<file path="src/rtl/dac_serializer.sv">
// Two-lane serial DAC driver on the 8-bit peripheral bus: shadow-buffered MSB-first
// shift of two samples against a divided serial clock, then a latch-enable pulse.
module dac_serializer #(
  parameter int DATA_W = 16,
  parameter int DIV_W  = 8
) (
  input  logic       clk_i,
  input  logic       rst_n,
  input  logic [3:0] addr,
  input  logic [7:0] data_in,
  output logic [7:0] data_out,
  input  logic       bus_cyc,
  input  logic       bus_we,
  output logic       irq,
  output logic       DAC_clk,
  output logic       DAC_le,
  output logic       DAC_d1,
  output logic       DAC_d2
);
  localparam int          BC_W     = $clog2(DATA_W);
  localparam logic [15:0] STG_MASK = 16'((32'd1 << DATA_W) - 32'd1);

  typedef enum logic [1:0] {IDLE, SHIFT_LO, SHIFT_HI, LATCH} state_t;

  state_t            state, state_nx;
  logic [DIV_W-1:0]  div, cnt, cnt_nx;
  logic [BC_W-1:0]   bcnt, bcnt_nx;
  logic [15:0]       cha, chb, cha_nx, chb_nx;
  logic [DATA_W-1:0] sha, shb;
  logic              auto_en, ie, pend, pend_nx, done;
  logic              wr, trig, w1c, load, shift, done_set, phase_end;
  logic [7:0]        rd_mux;

  assign wr        = bus_cyc & bus_we;
  assign trig      = wr & (((addr == 4'd5) & data_in[0]) | ((addr == 4'd3) & auto_en));
  assign w1c       = wr & (addr == 4'd6) & data_in[7];
  assign phase_end = (cnt == '0);

  // Staging after this cycle's write, so an AUTO trigger on CHB_H ships the new byte.
  always_comb begin
    cha_nx = cha;
    chb_nx = chb;
    if (wr) begin
      case (addr)
        4'd0: cha_nx[7:0]  = data_in;
        4'd1: cha_nx[15:8] = data_in;
        4'd2: chb_nx[7:0]  = data_in;
        4'd3: chb_nx[15:8] = data_in;
        default: ;
      endcase
    end
    cha_nx = cha_nx & STG_MASK;
    chb_nx = chb_nx & STG_MASK;
  end

  always_ff @(posedge clk_i or negedge rst_n) begin
    if (!rst_n) state <= IDLE;
    else        state <= state_nx;
  end

  // Half-period counter reloads from DIV only at phase boundaries.
  always_comb begin
    state_nx = state;
    cnt_nx   = cnt;
    bcnt_nx  = bcnt;
    pend_nx  = pend;
    load     = 1'b0;
    shift    = 1'b0;
    done_set = 1'b0;
    case (state)
      IDLE: if (trig) begin
        state_nx = SHIFT_LO;
        cnt_nx   = div;
        bcnt_nx  = BC_W'(DATA_W - 1);
        load     = 1'b1;
      end
      SHIFT_LO: begin
        if (phase_end) begin
          state_nx = SHIFT_HI;
          cnt_nx   = div;
        end else cnt_nx = cnt - 1'b1;
      end
      SHIFT_HI: begin
        if (phase_end) begin
          cnt_nx = div;
          if (bcnt != '0) begin
            shift    = 1'b1;
            bcnt_nx  = bcnt - 1'b1;
            state_nx = SHIFT_LO;
          end else state_nx = LATCH;
        end else cnt_nx = cnt - 1'b1;
      end
      LATCH: begin
        if (phase_end) begin
          done_set = 1'b1;
          if (pend | trig) begin
            pend_nx  = 1'b0;
            load     = 1'b1;
            state_nx = SHIFT_LO;
            cnt_nx   = div;
            bcnt_nx  = BC_W'(DATA_W - 1);
          end else state_nx = IDLE;
        end else cnt_nx = cnt - 1'b1;
      end
      default: state_nx = IDLE;
    endcase
    if (trig && state != IDLE && !(state == LATCH && phase_end)) pend_nx = 1'b1;
  end

  always_comb begin
    case (addr)
      4'd0:    rd_mux = cha[7:0];
      4'd1:    rd_mux = cha[15:8];
      4'd2:    rd_mux = chb[7:0];
      4'd3:    rd_mux = chb[15:8];
      4'd4:    rd_mux = 8'(div);
      4'd5:    rd_mux = {ie, 5'b0, auto_en, 1'b0};
      4'd6:    rd_mux = {done, 5'b0, pend, state != IDLE};
      default: rd_mux = 8'hAA;
    endcase
  end

  always_ff @(posedge clk_i or negedge rst_n) begin
    if (!rst_n) begin
      cha      <= '0;
      chb      <= '0;
      div      <= '0;
      auto_en  <= 1'b0;
      ie       <= 1'b0;
      pend     <= 1'b0;
      done     <= 1'b0;
      cnt      <= '0;
      bcnt     <= '0;
      sha      <= '0;
      shb      <= '0;
      data_out <= '0;
    end else begin
      cha  <= cha_nx;
      chb  <= chb_nx;
      pend <= pend_nx;
      cnt  <= cnt_nx;
      bcnt <= bcnt_nx;
      if (wr && addr == 4'd4) div <= data_in[DIV_W-1:0];
      if (wr && addr == 4'd5) begin
        auto_en <= data_in[1];
        ie      <= data_in[7];
      end
      if (done_set) done <= 1'b1;
      else if (w1c) done <= 1'b0;
      if (load) begin
        sha <= cha_nx[DATA_W-1:0];
        shb <= chb_nx[DATA_W-1:0];
      end else if (shift) begin
        sha <= {sha[DATA_W-2:0], 1'b0};
        shb <= {shb[DATA_W-2:0], 1'b0};
      end
      if (bus_cyc) data_out <= rd_mux;
    end
  end

  assign DAC_clk = (state == SHIFT_HI);
  assign DAC_le  = (state == LATCH);
  assign DAC_d1  = sha[DATA_W-1];
  assign DAC_d2  = shb[DATA_W-1];
  assign irq     = done & ie;

endmodule

</file>
<file path="config.mk">
export PLATFORM = ihp-sg13g2
export DESIGN_NAME = dac_serializer
export DESIGN_NICKNAME = d
export VERILOG_FILES = /design/src/rtl/dac_serializer.sv
export SDC_FILE = /design/constraint.sdc
export NUM_CORES = 1
export LEC_CHECK = 0
export BUFFER_PORTS_ARGS = -buffer_cell sg13g2_buf_2
export CELL_PAD_IN_SITES_DETAIL_PLACEMENT = 1
export CELL_PAD_IN_SITES_GLOBAL_PLACEMENT = 1
export CORE_ASPECT_RATIO = 0.75
export CORE_MARGIN = 20
export CORE_UTILIZATION = 40
export CTS_BUF_LIST = sg13g2_buf_8
export DETAILED_ROUTE_END_ITERATION = 16
export PLACE_DENSITY_LB_ADDON = 0.3
export SLEW_MARGIN = 15
export SYNTH_ARGS = -nofsm -noshare
export SYNTH_HDL_FRONTEND = slang
export SYNTH_SLANG_ARGS = --single-unit
</file>
<file path="constraint.sdc">
create_clock -name clk_i -period 3.2 [get_ports clk_i]
set_input_delay 0.96 -clock clk_i [delete_from_list [all_inputs] [get_ports clk_i]]
set_output_delay 0.96 -clock clk_i [all_outputs]
set_load 0.01 [all_outputs]
</file>
==> results.md, run 1 <==
- Drt first pass iters: 4
- Static Leak: 751 nW
- # Post-CTS Setup Buffers: 0
- CORE AREA: 21200 um2
- First-pass GRT wire length: 27600 um
- CTS tree: done
- Area after DPL: 8840 um2
- Clock buffer depth: 2
- Tap cells: 0
- DRT iter0 DRCs: 180
- Endpoints failing hold: 0
- # diodes: 0
- Die X: 210 um
- Synth top area share: 0.553
- VDD IR max: 3.71 mV
- Worst-path clk slew: 0.03 ns
- # hold bufs at CTS: 0
- Yosys warns: 1
- Net count, final: 517
- Synthesized area per cell: 19.4 um2
- Mux share of post-synthesis cell area: 0.138
- Max-fanout violation count: 1
- Failing checks: fanout limit
- Worst-path maximum fanout: 8
- RSZ-0062 raised after global routing: false
- Area share of and/or/nand/nor cells after synthesis: 0.138
- Compound-cell area share of the yosys netlist: 0.115
- DRC viols: 0
- Post-route cell area: 9320 um2
- XOR/XNOR Fraction of Synth Area: 0.00167
- HP Class: flip-flop to flip-flop
- Worst Skew: 0.00459 ns
- Crit path DAT: 2.52 ns
- Largest net degree at the start of global routing: 17
- Wire length per cell: 34.7 um
- CTS Sinks: 98
- WS Path Type: primary input to flip-flop
- PortBufs: 28
- Metal2 WL: 8690 um
- Initial antenna violation count: 0
- Slew Limit Fails: 0
- CTS-repair resized insts: 0
- Yosys top cell by area: dfrbpq_1
- Die Y: 168 um
- CP Launch Type: primary input
- Setup Viol. Count Final: 0
- Status: finished with violations
- Cells after Synth: 447
- Post-route clock period utilization: 0.753
- DP HPWL: 13800 um
- Metal3 WL: 8950 um
- Crit end category: flip-flop
- Hold slack: 0.284 ns
- FF+latch count, synth: 98
- Pwr/cell area: 342 nW/um2
- Area contributors post-synth: dfrbpq_1 55%, mux2_1 13%, nand2_1 5.3%
- Final design utilization: 0.440
- Maximum clock rate: 0.415 GHz
- Post-synth cell types: 30
- Vias per std cell: 6.85
- GRT Residual Overflow: 0
- Post-DRT Antenna Nets: 0
- Total number of H-tree levels: 4
- Die ar.: 35200 um2
- Final GP Congestion: 0.479
- Combinational family with the most area after synthesis: multiplexers
- Area delta synth->final: 7.31%
- Vias: 3512
- Initial cell density of the core: 0.410
- Vias in the first global route: 3918
- Root buffer cell: buf_8
- Global Route Usage Sum: 0.0694
- Number of core rows: 33
- Post-Syn Area: 8690 um2
- Top Ports: 29
- Number of buffers created by CTS: 17
- Max Cap Violations: 0
- FILL cells: 1391
- Fin crit period: 2.41 ns
- Seq/Total Area, Yosys: 0.553
- Total chip power: 0.00319 W
- Data required time of the worst path: 3.32 ns
- Clk Latency, worst-skew pair: 0.23 ns
- Fraction of layout cells with a size suffix above 1: 0.101
- Relative slew slack: 0.838
- DR WL Metal4: 166 um
- Slew at the pin closest to its max-slew limit: 0.407 ns
- Synth Net Count: 463
- DRT Wirelength: 17800 um
- Fin Setup TNS: 0 ns
## path summary, 6_finish.rpt
path                       slack, ns           startpoint                  end  depth (start not counted)
hold reg to reg                 0.28  sha[10]$_DFFE_PN0P_  sha[10]$_DFFE_PN0P_                          2
setup reg to reg                1.49   cnt[3]$_DFFE_PN0P_  shb[15]$_DFFE_PN0P_                          7
setup / recovery                0.79              addr[0]   shb[3]$_DFFE_PN0P_                         10
hold / removal                  0.28  sha[10]$_DFFE_PN0P_  sha[10]$_DFFE_PN0P_                          2
max in group asynchronous       1.55                rst_n     cha[5]$_DFF_PN0_                          4
min in group asynchronous       0.99                rst_n   shb[0]$_DFFE_PN0P_                          1
## area by class of cell
cell class / count / area [um2] / area share
Clock inverter: 14 / 76.2 / 0.00818
Clock buffer: 17 / 401 / 0.0430
Multi-Input combinational cell: 301 / 3410 / 0.366
Inverter: 15 / 81.6 / 0.00876
Sequential cell: 98 / 4800 / 0.515
Timing Repair Buffer: 68 / 548 / 0.0588
## per-layer routing
metal | vias to the layer above | global-route usage | part of all wire
Metal1 | 1788 | - | -
Metal4 | 0 | 0 | 0.0093
Metal5 | - | 0 | 0
Metal2 | 1691 | 0.155 | 0.49
Metal3 | 33 | 0.125 | 0.50
## critical path: stages
cell and delay, ns:
buf_2 0.12, buf_2 0.15, nor2b_1 0.20, nand4_1 0.26
nand3b_1 0.16, a21o_1 0.21, buf_1 0.15, buf_1 0.16
a22oi_1 0.11, nand2_1 0.05
## kinds of logic after synthesis
| group | count (synthesis) |
|---|---|
| simple gates | 139 |
| mux | 65 |
| compound gates | 96 |
| buf+inv | 48 |
| flops | 98 |
| xor+xnor | 1 |
## power breakdown
part / total [W] / internal [W] / switching [W]
clock network: 0.000721 / 0.000401 / 0.000320
logic: 0.000389 / 0.000172 / 0.000217
registers: 0.00208 / 0.00195 / 0.000124
## state kept, by name (all words and copies together) (netlist names)
| signal | count |
|---|---|
| auto_en | 1 |
| bcnt | 4 |
| cha | 16 |
| chb | 16 |
| cnt | 8 |
| data_out | 8 |
| div | 8 |
| done | 1 |
| ie | 1 |
| pend | 1 |
| sha | 16 |
| shb | 16 |
| state | 2 |
## cells in the mapped netlist
cell	instances
nand3b_1	7
nand3_1	8
xnor2_1	1
mux4_1	1
a21o_1	6
mux2_1	64
nand2_1	63
nand2b_1	5
o21ai_1	19
nor4_1	2
buf_8	6
a21oi_1	29
nand4_1	2
nor2_2	1
a221oi_1	9
dfrbpq_1	98
a22oi_1	33
buf_4	6
nor4_2	3
nor2b_1	6
inv_1	15
or3_1	1
buf_2	5
nand2_2	1
buf_1	16
and2_1	7
or2_1	3
nor3_1	6
and3_1	3
nor2_1	21
## cells in the final DEF, fill, tap and decap left out, drive strengths merged
cell / synthesis / routed
inv: 15 / 29
nand2b: 5 / 5
a221oi: 9 / 9
or2: 3 / 3
a22oi: 33 / 33
a21o: 6 / 6
nor3: 6 / 6
mux2: 64 / 64
and2: 7 / 7
nand4: 2 / 2
nor4: 5 / 5
nand3b: 7 / 7
dfrbpq: 98 / 98
nor2b: 6 / 6
nand3: 8 / 8
a21oi: 29 / 29
or3: 1 / 1
buf: 33 / 85
nor2: 22 / 22
o21ai: 19 / 19
nand2: 64 / 64
mux4: 1 / 1
and3: 3 / 3
xnor2: 1 / 1
## metrics by stage
| step | setup slack, ns | std cells |
|---|---|---|
| 2_1_floorplan | 1.20 | 447 |
| 4_1_cts | 0.825 | 513 |
| 3_3_place_gp | 0.665 | 482 |
| 3_5_place_dp | 0.578 | 482 |
| 5_1_grt | 0.645 | 513 |
| 6_report | 0.791 | 513 |
Power figures use the tool's default switching activity.
==> inputs of run 2 (changes only) <==
==> constraint.sdc (replaced) <==
create_clock -name clk_i -period 2.3 [get_ports clk_i]
set_input_delay 0.69 -clock clk_i [delete_from_list [all_inputs] [get_ports clk_i]]
set_output_delay 0.69 -clock clk_i [all_outputs]
set_load 0.01 [all_outputs]
==> results.md, run 2 (synthesis results as in run 1) <==
- Most common cell after layout, fill and taps aside: dfrbpq_1
- Total number of H-tree levels: 4
- Data required time of the worst path: 2.42 ns
- CTS Sinks: 98
- Vias per std cell: 6.92
- Fin Setup TNS: 0 ns
- Max-fanout violation count: 1
- Largest net degree at the start of global routing: 17
- DP HPWL: 14000 um
- # Post-CTS Setup Buffers: 0
- Worst-path clk slew: 0.03 ns
- HP Class: flip-flop to flip-flop
- GRT Residual Overflow: 0
- Static Leak: 741 nW
- Root buffer cell: buf_8
- DRC viols: 0
- WS Path Type: primary input to flip-flop
- Number of core rows: 33
- CTS tree: done
- Slew Limit Fails: 0
- Most frequent cells in the layout: 98 x dfrbpq_1, 64 x mux2_1, 63 x nand2_1
- Crit path DAT: 2.05 ns
- Number of buffers created by CTS: 17
- DRT Wirelength: 18100 um
- Setup Viol. Count Final: 0
- Crit end category: flip-flop
- Fraction of layout cells with a size suffix above 1: 0.101
- CP Launch Type: primary input
- RSZ-0062 raised after global routing: false
- Total chip power: 0.00445 W
- # diodes: 0
- CTS-repair resized insts: 0
- Maximum clock rate: 0.517 GHz
- VDD IR max: 5.74 mV
- Final GP Congestion: 0.477
- Initial cell density of the core: 0.410
- Area delta synth->final: 8.79%
- Min setup slack post-route: 0.365 ns
- # hold bufs at CTS: 0
- Failing checks: fanout limit
- Clock buffer depth: 2
- Die X: 210 um
- Endpoints failing hold: 0
- Tap cells: 0
- Status: finished with violations
- Relative slew slack: 0.832
- PortBufs: 28
- Fin crit period: 1.93 ns
- Clk Latency, worst-skew pair: 0.23 ns
- Worst Skew: 0.00509 ns
- Vias in the first global route: 4056
- Worst-path maximum fanout: 7
- Wire length per cell: 34.4 um
- CORE AREA: 21200 um2
- Die ar.: 35200 um2
- Die Y: 168 um
- Max Cap Violations: 0
- Post-DRT Antenna Nets: 0
- Net count, final: 531
- First-pass GRT wire length: 28200 um
- Post-route clock period utilization: 0.841
- Slew at the pin closest to its max-slew limit: 0.422 ns
- Dpl ws: 0.177 ns
- Global Route Usage Sum: 0.0709
- Drt first pass iters: 4
- Initial antenna violation count: 0
- Vias: 3646
- Pwr/cell area: 470 nW/um2
- DRT iter0 DRCs: 154
- Top Ports: 29
==> run 2: changes by cell type in the layout (fill, tap and decap cells not counted), sizes merged <==
cell  previous run  this run
buf             85        99
==> run 2: report_power, final <==
group / internal (W) / total, W / switching, W
Combinational: 0.000242 / 0.000548 / 0.000305
Sequential: 0.00271 / 0.00289 / 0.000176
Clock: 0.000557 / 0.00101 / 0.000449
Total: 0.00351 / 0.00445 / 0.000930
==> run 2: through the flow <==
step	hold slack [ns]	instance area [um2]	cells	utilization
after floorplan	0.261	8690	447	-
final	0.285	9450	527	0.446
after global routing	0.304	9450	527	0.446
after CTS	0.288	9450	527	0.446
after detailed placement	0.278	8970	496	0.423
after global placement	0.271	8970	496	0.423
==> run 2: final timing paths <==
check                                    from                   to  slack [ns]  cells past startpoint
max                                   addr[1]   shb[0]$_DFFE_PN0P_        0.37                      9
min                        shb[3]$_DFFE_PN0P_   shb[3]$_DFFE_PN0P_        0.28                      2
max reg2reg                cnt[3]$_DFFE_PN0P_   shb[0]$_DFFE_PN0P_        0.62                      8
min reg2reg                shb[3]$_DFFE_PN0P_   shb[3]$_DFFE_PN0P_        0.28                      2
max in group asynchronous               rst_n  shb[14]$_DFFE_PN0P_        1.04                      3
min in group asynchronous               rst_n   shb[2]$_DFFE_PN0P_        0.72                      1
==> run 2: final cells by class <==
type | count | area [um2]
clock buffers | 17 | 401
clock inverters | 14 | 76.2
fillers | 1392 | 11700
inverters | 15 | 81.6
multi-input cells | 301 | 3410
flip-flops and latches | 98 | 4800
repair buffers | 82 | 677
==> run 2: critical path, cell delays in order <==
cell and delay, ns:
buf_2 0.09, buf_1 0.14, nor2b_1 0.11, nand4_1 0.23, nand3b_1 0.15, a21o_1 0.22, buf_1 0.21, nor3_1 0.09
a21o_1 0.12
==> run 2: layer usage <==
layer	global-route usage	up-vias	routed length [um]
Metal5	0	-	0
Metal1	-	1808	-
Metal3	0.130	48	9280
Metal4	0	0	311
Metal2	0.156	1790	8540
==> inputs of run 3 (changes only) <==
==> constraint.sdc (replaced) <==
create_clock -name clk_i -period 1.8 [get_ports clk_i]
set_input_delay 0.54 -clock clk_i [delete_from_list [all_inputs] [get_ports clk_i]]
set_output_delay 0.54 -clock clk_i [all_outputs]
set_load 0.01 [all_outputs]
==> results.md, run 3 (synthesis results as in run 1) <==
- Status: finished with violations
- Failing checks: fanout limit
- Global Route Usage Sum: 0.0710
- Crit end category: flip-flop
- DRC viols: 0
- Inst Count DP: 511
- WS Path Type: primary input to flip-flop
- Die X: 210 um
- Total number of H-tree levels: 4
- Post-DRT Antenna Nets: 0
- CTS tree: done
- Vias per std cell: 6.70
- Maximum clock rate: 0.603 GHz
- DRT Wirelength: 18200 um
- Drt first pass iters: 4
- Root buffer cell: buf_8
- Sw Ratio: 0.209
- Min setup slack post-route: 0.141 ns
- CTS Sinks: 98
- Worst-path clk slew: 0.03 ns
- Final GP Congestion: 0.479
- Max Cap Violations: 0
- Dpl ws: -0.0461 ns
- DP HPWL: 14200 um
- CP Launch Type: primary input
- Switching power: 0.00119 W
- Relative slew slack: 0.874
- GRT Residual Overflow: 0
- Number of buffers created by CTS: 17
- # Post-CTS Setup Buffers: 0
- Fin crit period: 1.66 ns
- Most frequent cells in the layout: 98 x dfrbpq_1, 64 x mux2_1, 63 x nand2_1
- Fin Setup TNS: 0 ns
- Logic pwr share: 0.125
- Vias: 3629
- Tap cells: 0
- Final design utilization: 0.455
- FILL cells: 1396
- Max-fanout violation count: 1
- Slew Limit Fails: 0
- Initial antenna violation count: 0
- Top Ports: 29
- Worst-path maximum fanout: 8
- Die ar.: 35200 um2
- Initial cell density of the core: 0.410
- Endpoints failing hold: 0
- HP Class: flip-flop to flip-flop
- Wire length per cell: 33.5 um
- # hold bufs at CTS: 0
- Die Y: 168 um
- Area delta synth->final: 10.9%
- Pwr/cell area: 591 nW/um2
- Share of power burned in registers: 0.649
- First-pass GRT wire length: 28400 um
- PortBufs: 28
- CTS-repair resized insts: 0
- Vias in the first global route: 4029
- Pint: 0.00450 W
- Setup Viol. Count Final: 0
- Final Instance Count excl. Fillers: 542
- Hold slack: 0.287 ns
- # diodes: 0
- DRT iter0 DRCs: 158
- Most common cell after layout, fill and taps aside: dfrbpq_1
- Data required time of the worst path: 1.91 ns
- CORE AREA: 21200 um2
- Post-route clock period utilization: 0.922
- Fraction of layout cells with a size suffix above 1: 0.122
- Static Leak: 729 nW
- Net count, final: 546
- Worst Skew: 0.00436 ns
- RSZ-0062 raised after global routing: false
- Clock share of power: 0.226
- Number of core rows: 33
- VDD IR max: 5.43 mV
- Clock buffer depth: 2
- Clk Latency, worst-skew pair: 0.23 ns
- Largest net degree at the start of global routing: 17
- Slew at the pin closest to its max-slew limit: 0.315 ns
- Crit path DAT: 1.77 ns
## run 3: cell types whose count changed in the layout (fill, tap and decap cells not counted)
cell	before	now
buf_2	28	36
buf_1	51	53
buf_4	2	4
buf_8	18	21
## run 3: metal layers
layer	track usage	vias up	wire (um)
Metal5	0	-	0
Metal4	0	0	58
Metal3	0.131	16	9290
Metal2	0.156	1769	8820
Metal1	-	1844	-
## run 3: path summary, 6_finish.rpt
| kind | startpoint | end | slack, ns | depth (start not counted) |
|---|---|---|---|---|
| setup / recovery | addr[0] | div[4]$_DFFE_PN0P_ | 0.14 | 7 |
| hold reg to reg | sha[13]$_DFFE_PN0P_ | sha[13]$_DFFE_PN0P_ | 0.29 | 2 |
| setup reg to reg | cnt[3]$_DFFE_PN0P_ | sha[7]$_DFFE_PN0P_ | 0.25 | 7 |
| min in group asynchronous | rst_n | div[1]$_DFFE_PN0P_ | 0.58 | 1 |
| hold / removal | sha[13]$_DFFE_PN0P_ | sha[13]$_DFFE_PN0P_ | 0.29 | 2 |
| max in group asynchronous | rst_n | sha[15]$_DFFE_PN0P_ | 0.76 | 3 |
## run 3: cell type report
cell class / instances / area [um2] / area share
clock buffers: 17 / 401 / 0.0416
multi-input cells: 301 / 3410 / 0.354
clock inverters: 14 / 76.2 / 0.00791
inverters: 15 / 81.6 / 0.00847
repair buffers: 97 / 864 / 0.0896
flip-flops and latches: 98 / 4800 / 0.498
## run 3: power groups by stage
stage                     Combinational (W)  Clock [W]  Sequential, W
after global placement             0.000687          0        0.00371
after detailed placement           0.000710          0        0.00372
after global routing               0.000798    0.00139        0.00373
after CTS                          0.000716    0.00131        0.00369
final                              0.000713    0.00129        0.00369
after floorplan                    0.000543          0        0.00362
## run 3: worst max-delay path, cell delays in order
cell and delay (ns):
buf_2 0.08, buf_1 0.20, nor2_1 0.29, and2_1 0.21, nand2_1 0.09, buf_1 0.18
mux2_1 0.17
## run 3: through the flow
step	cell area, um2	power [W]
finish	9640	0.00569
global route	9640	0.00591
CTS	9640	0.00571
global placement	9160	0.00439
floorplan	8690	0.00417
detailed placement	9160	0.00443
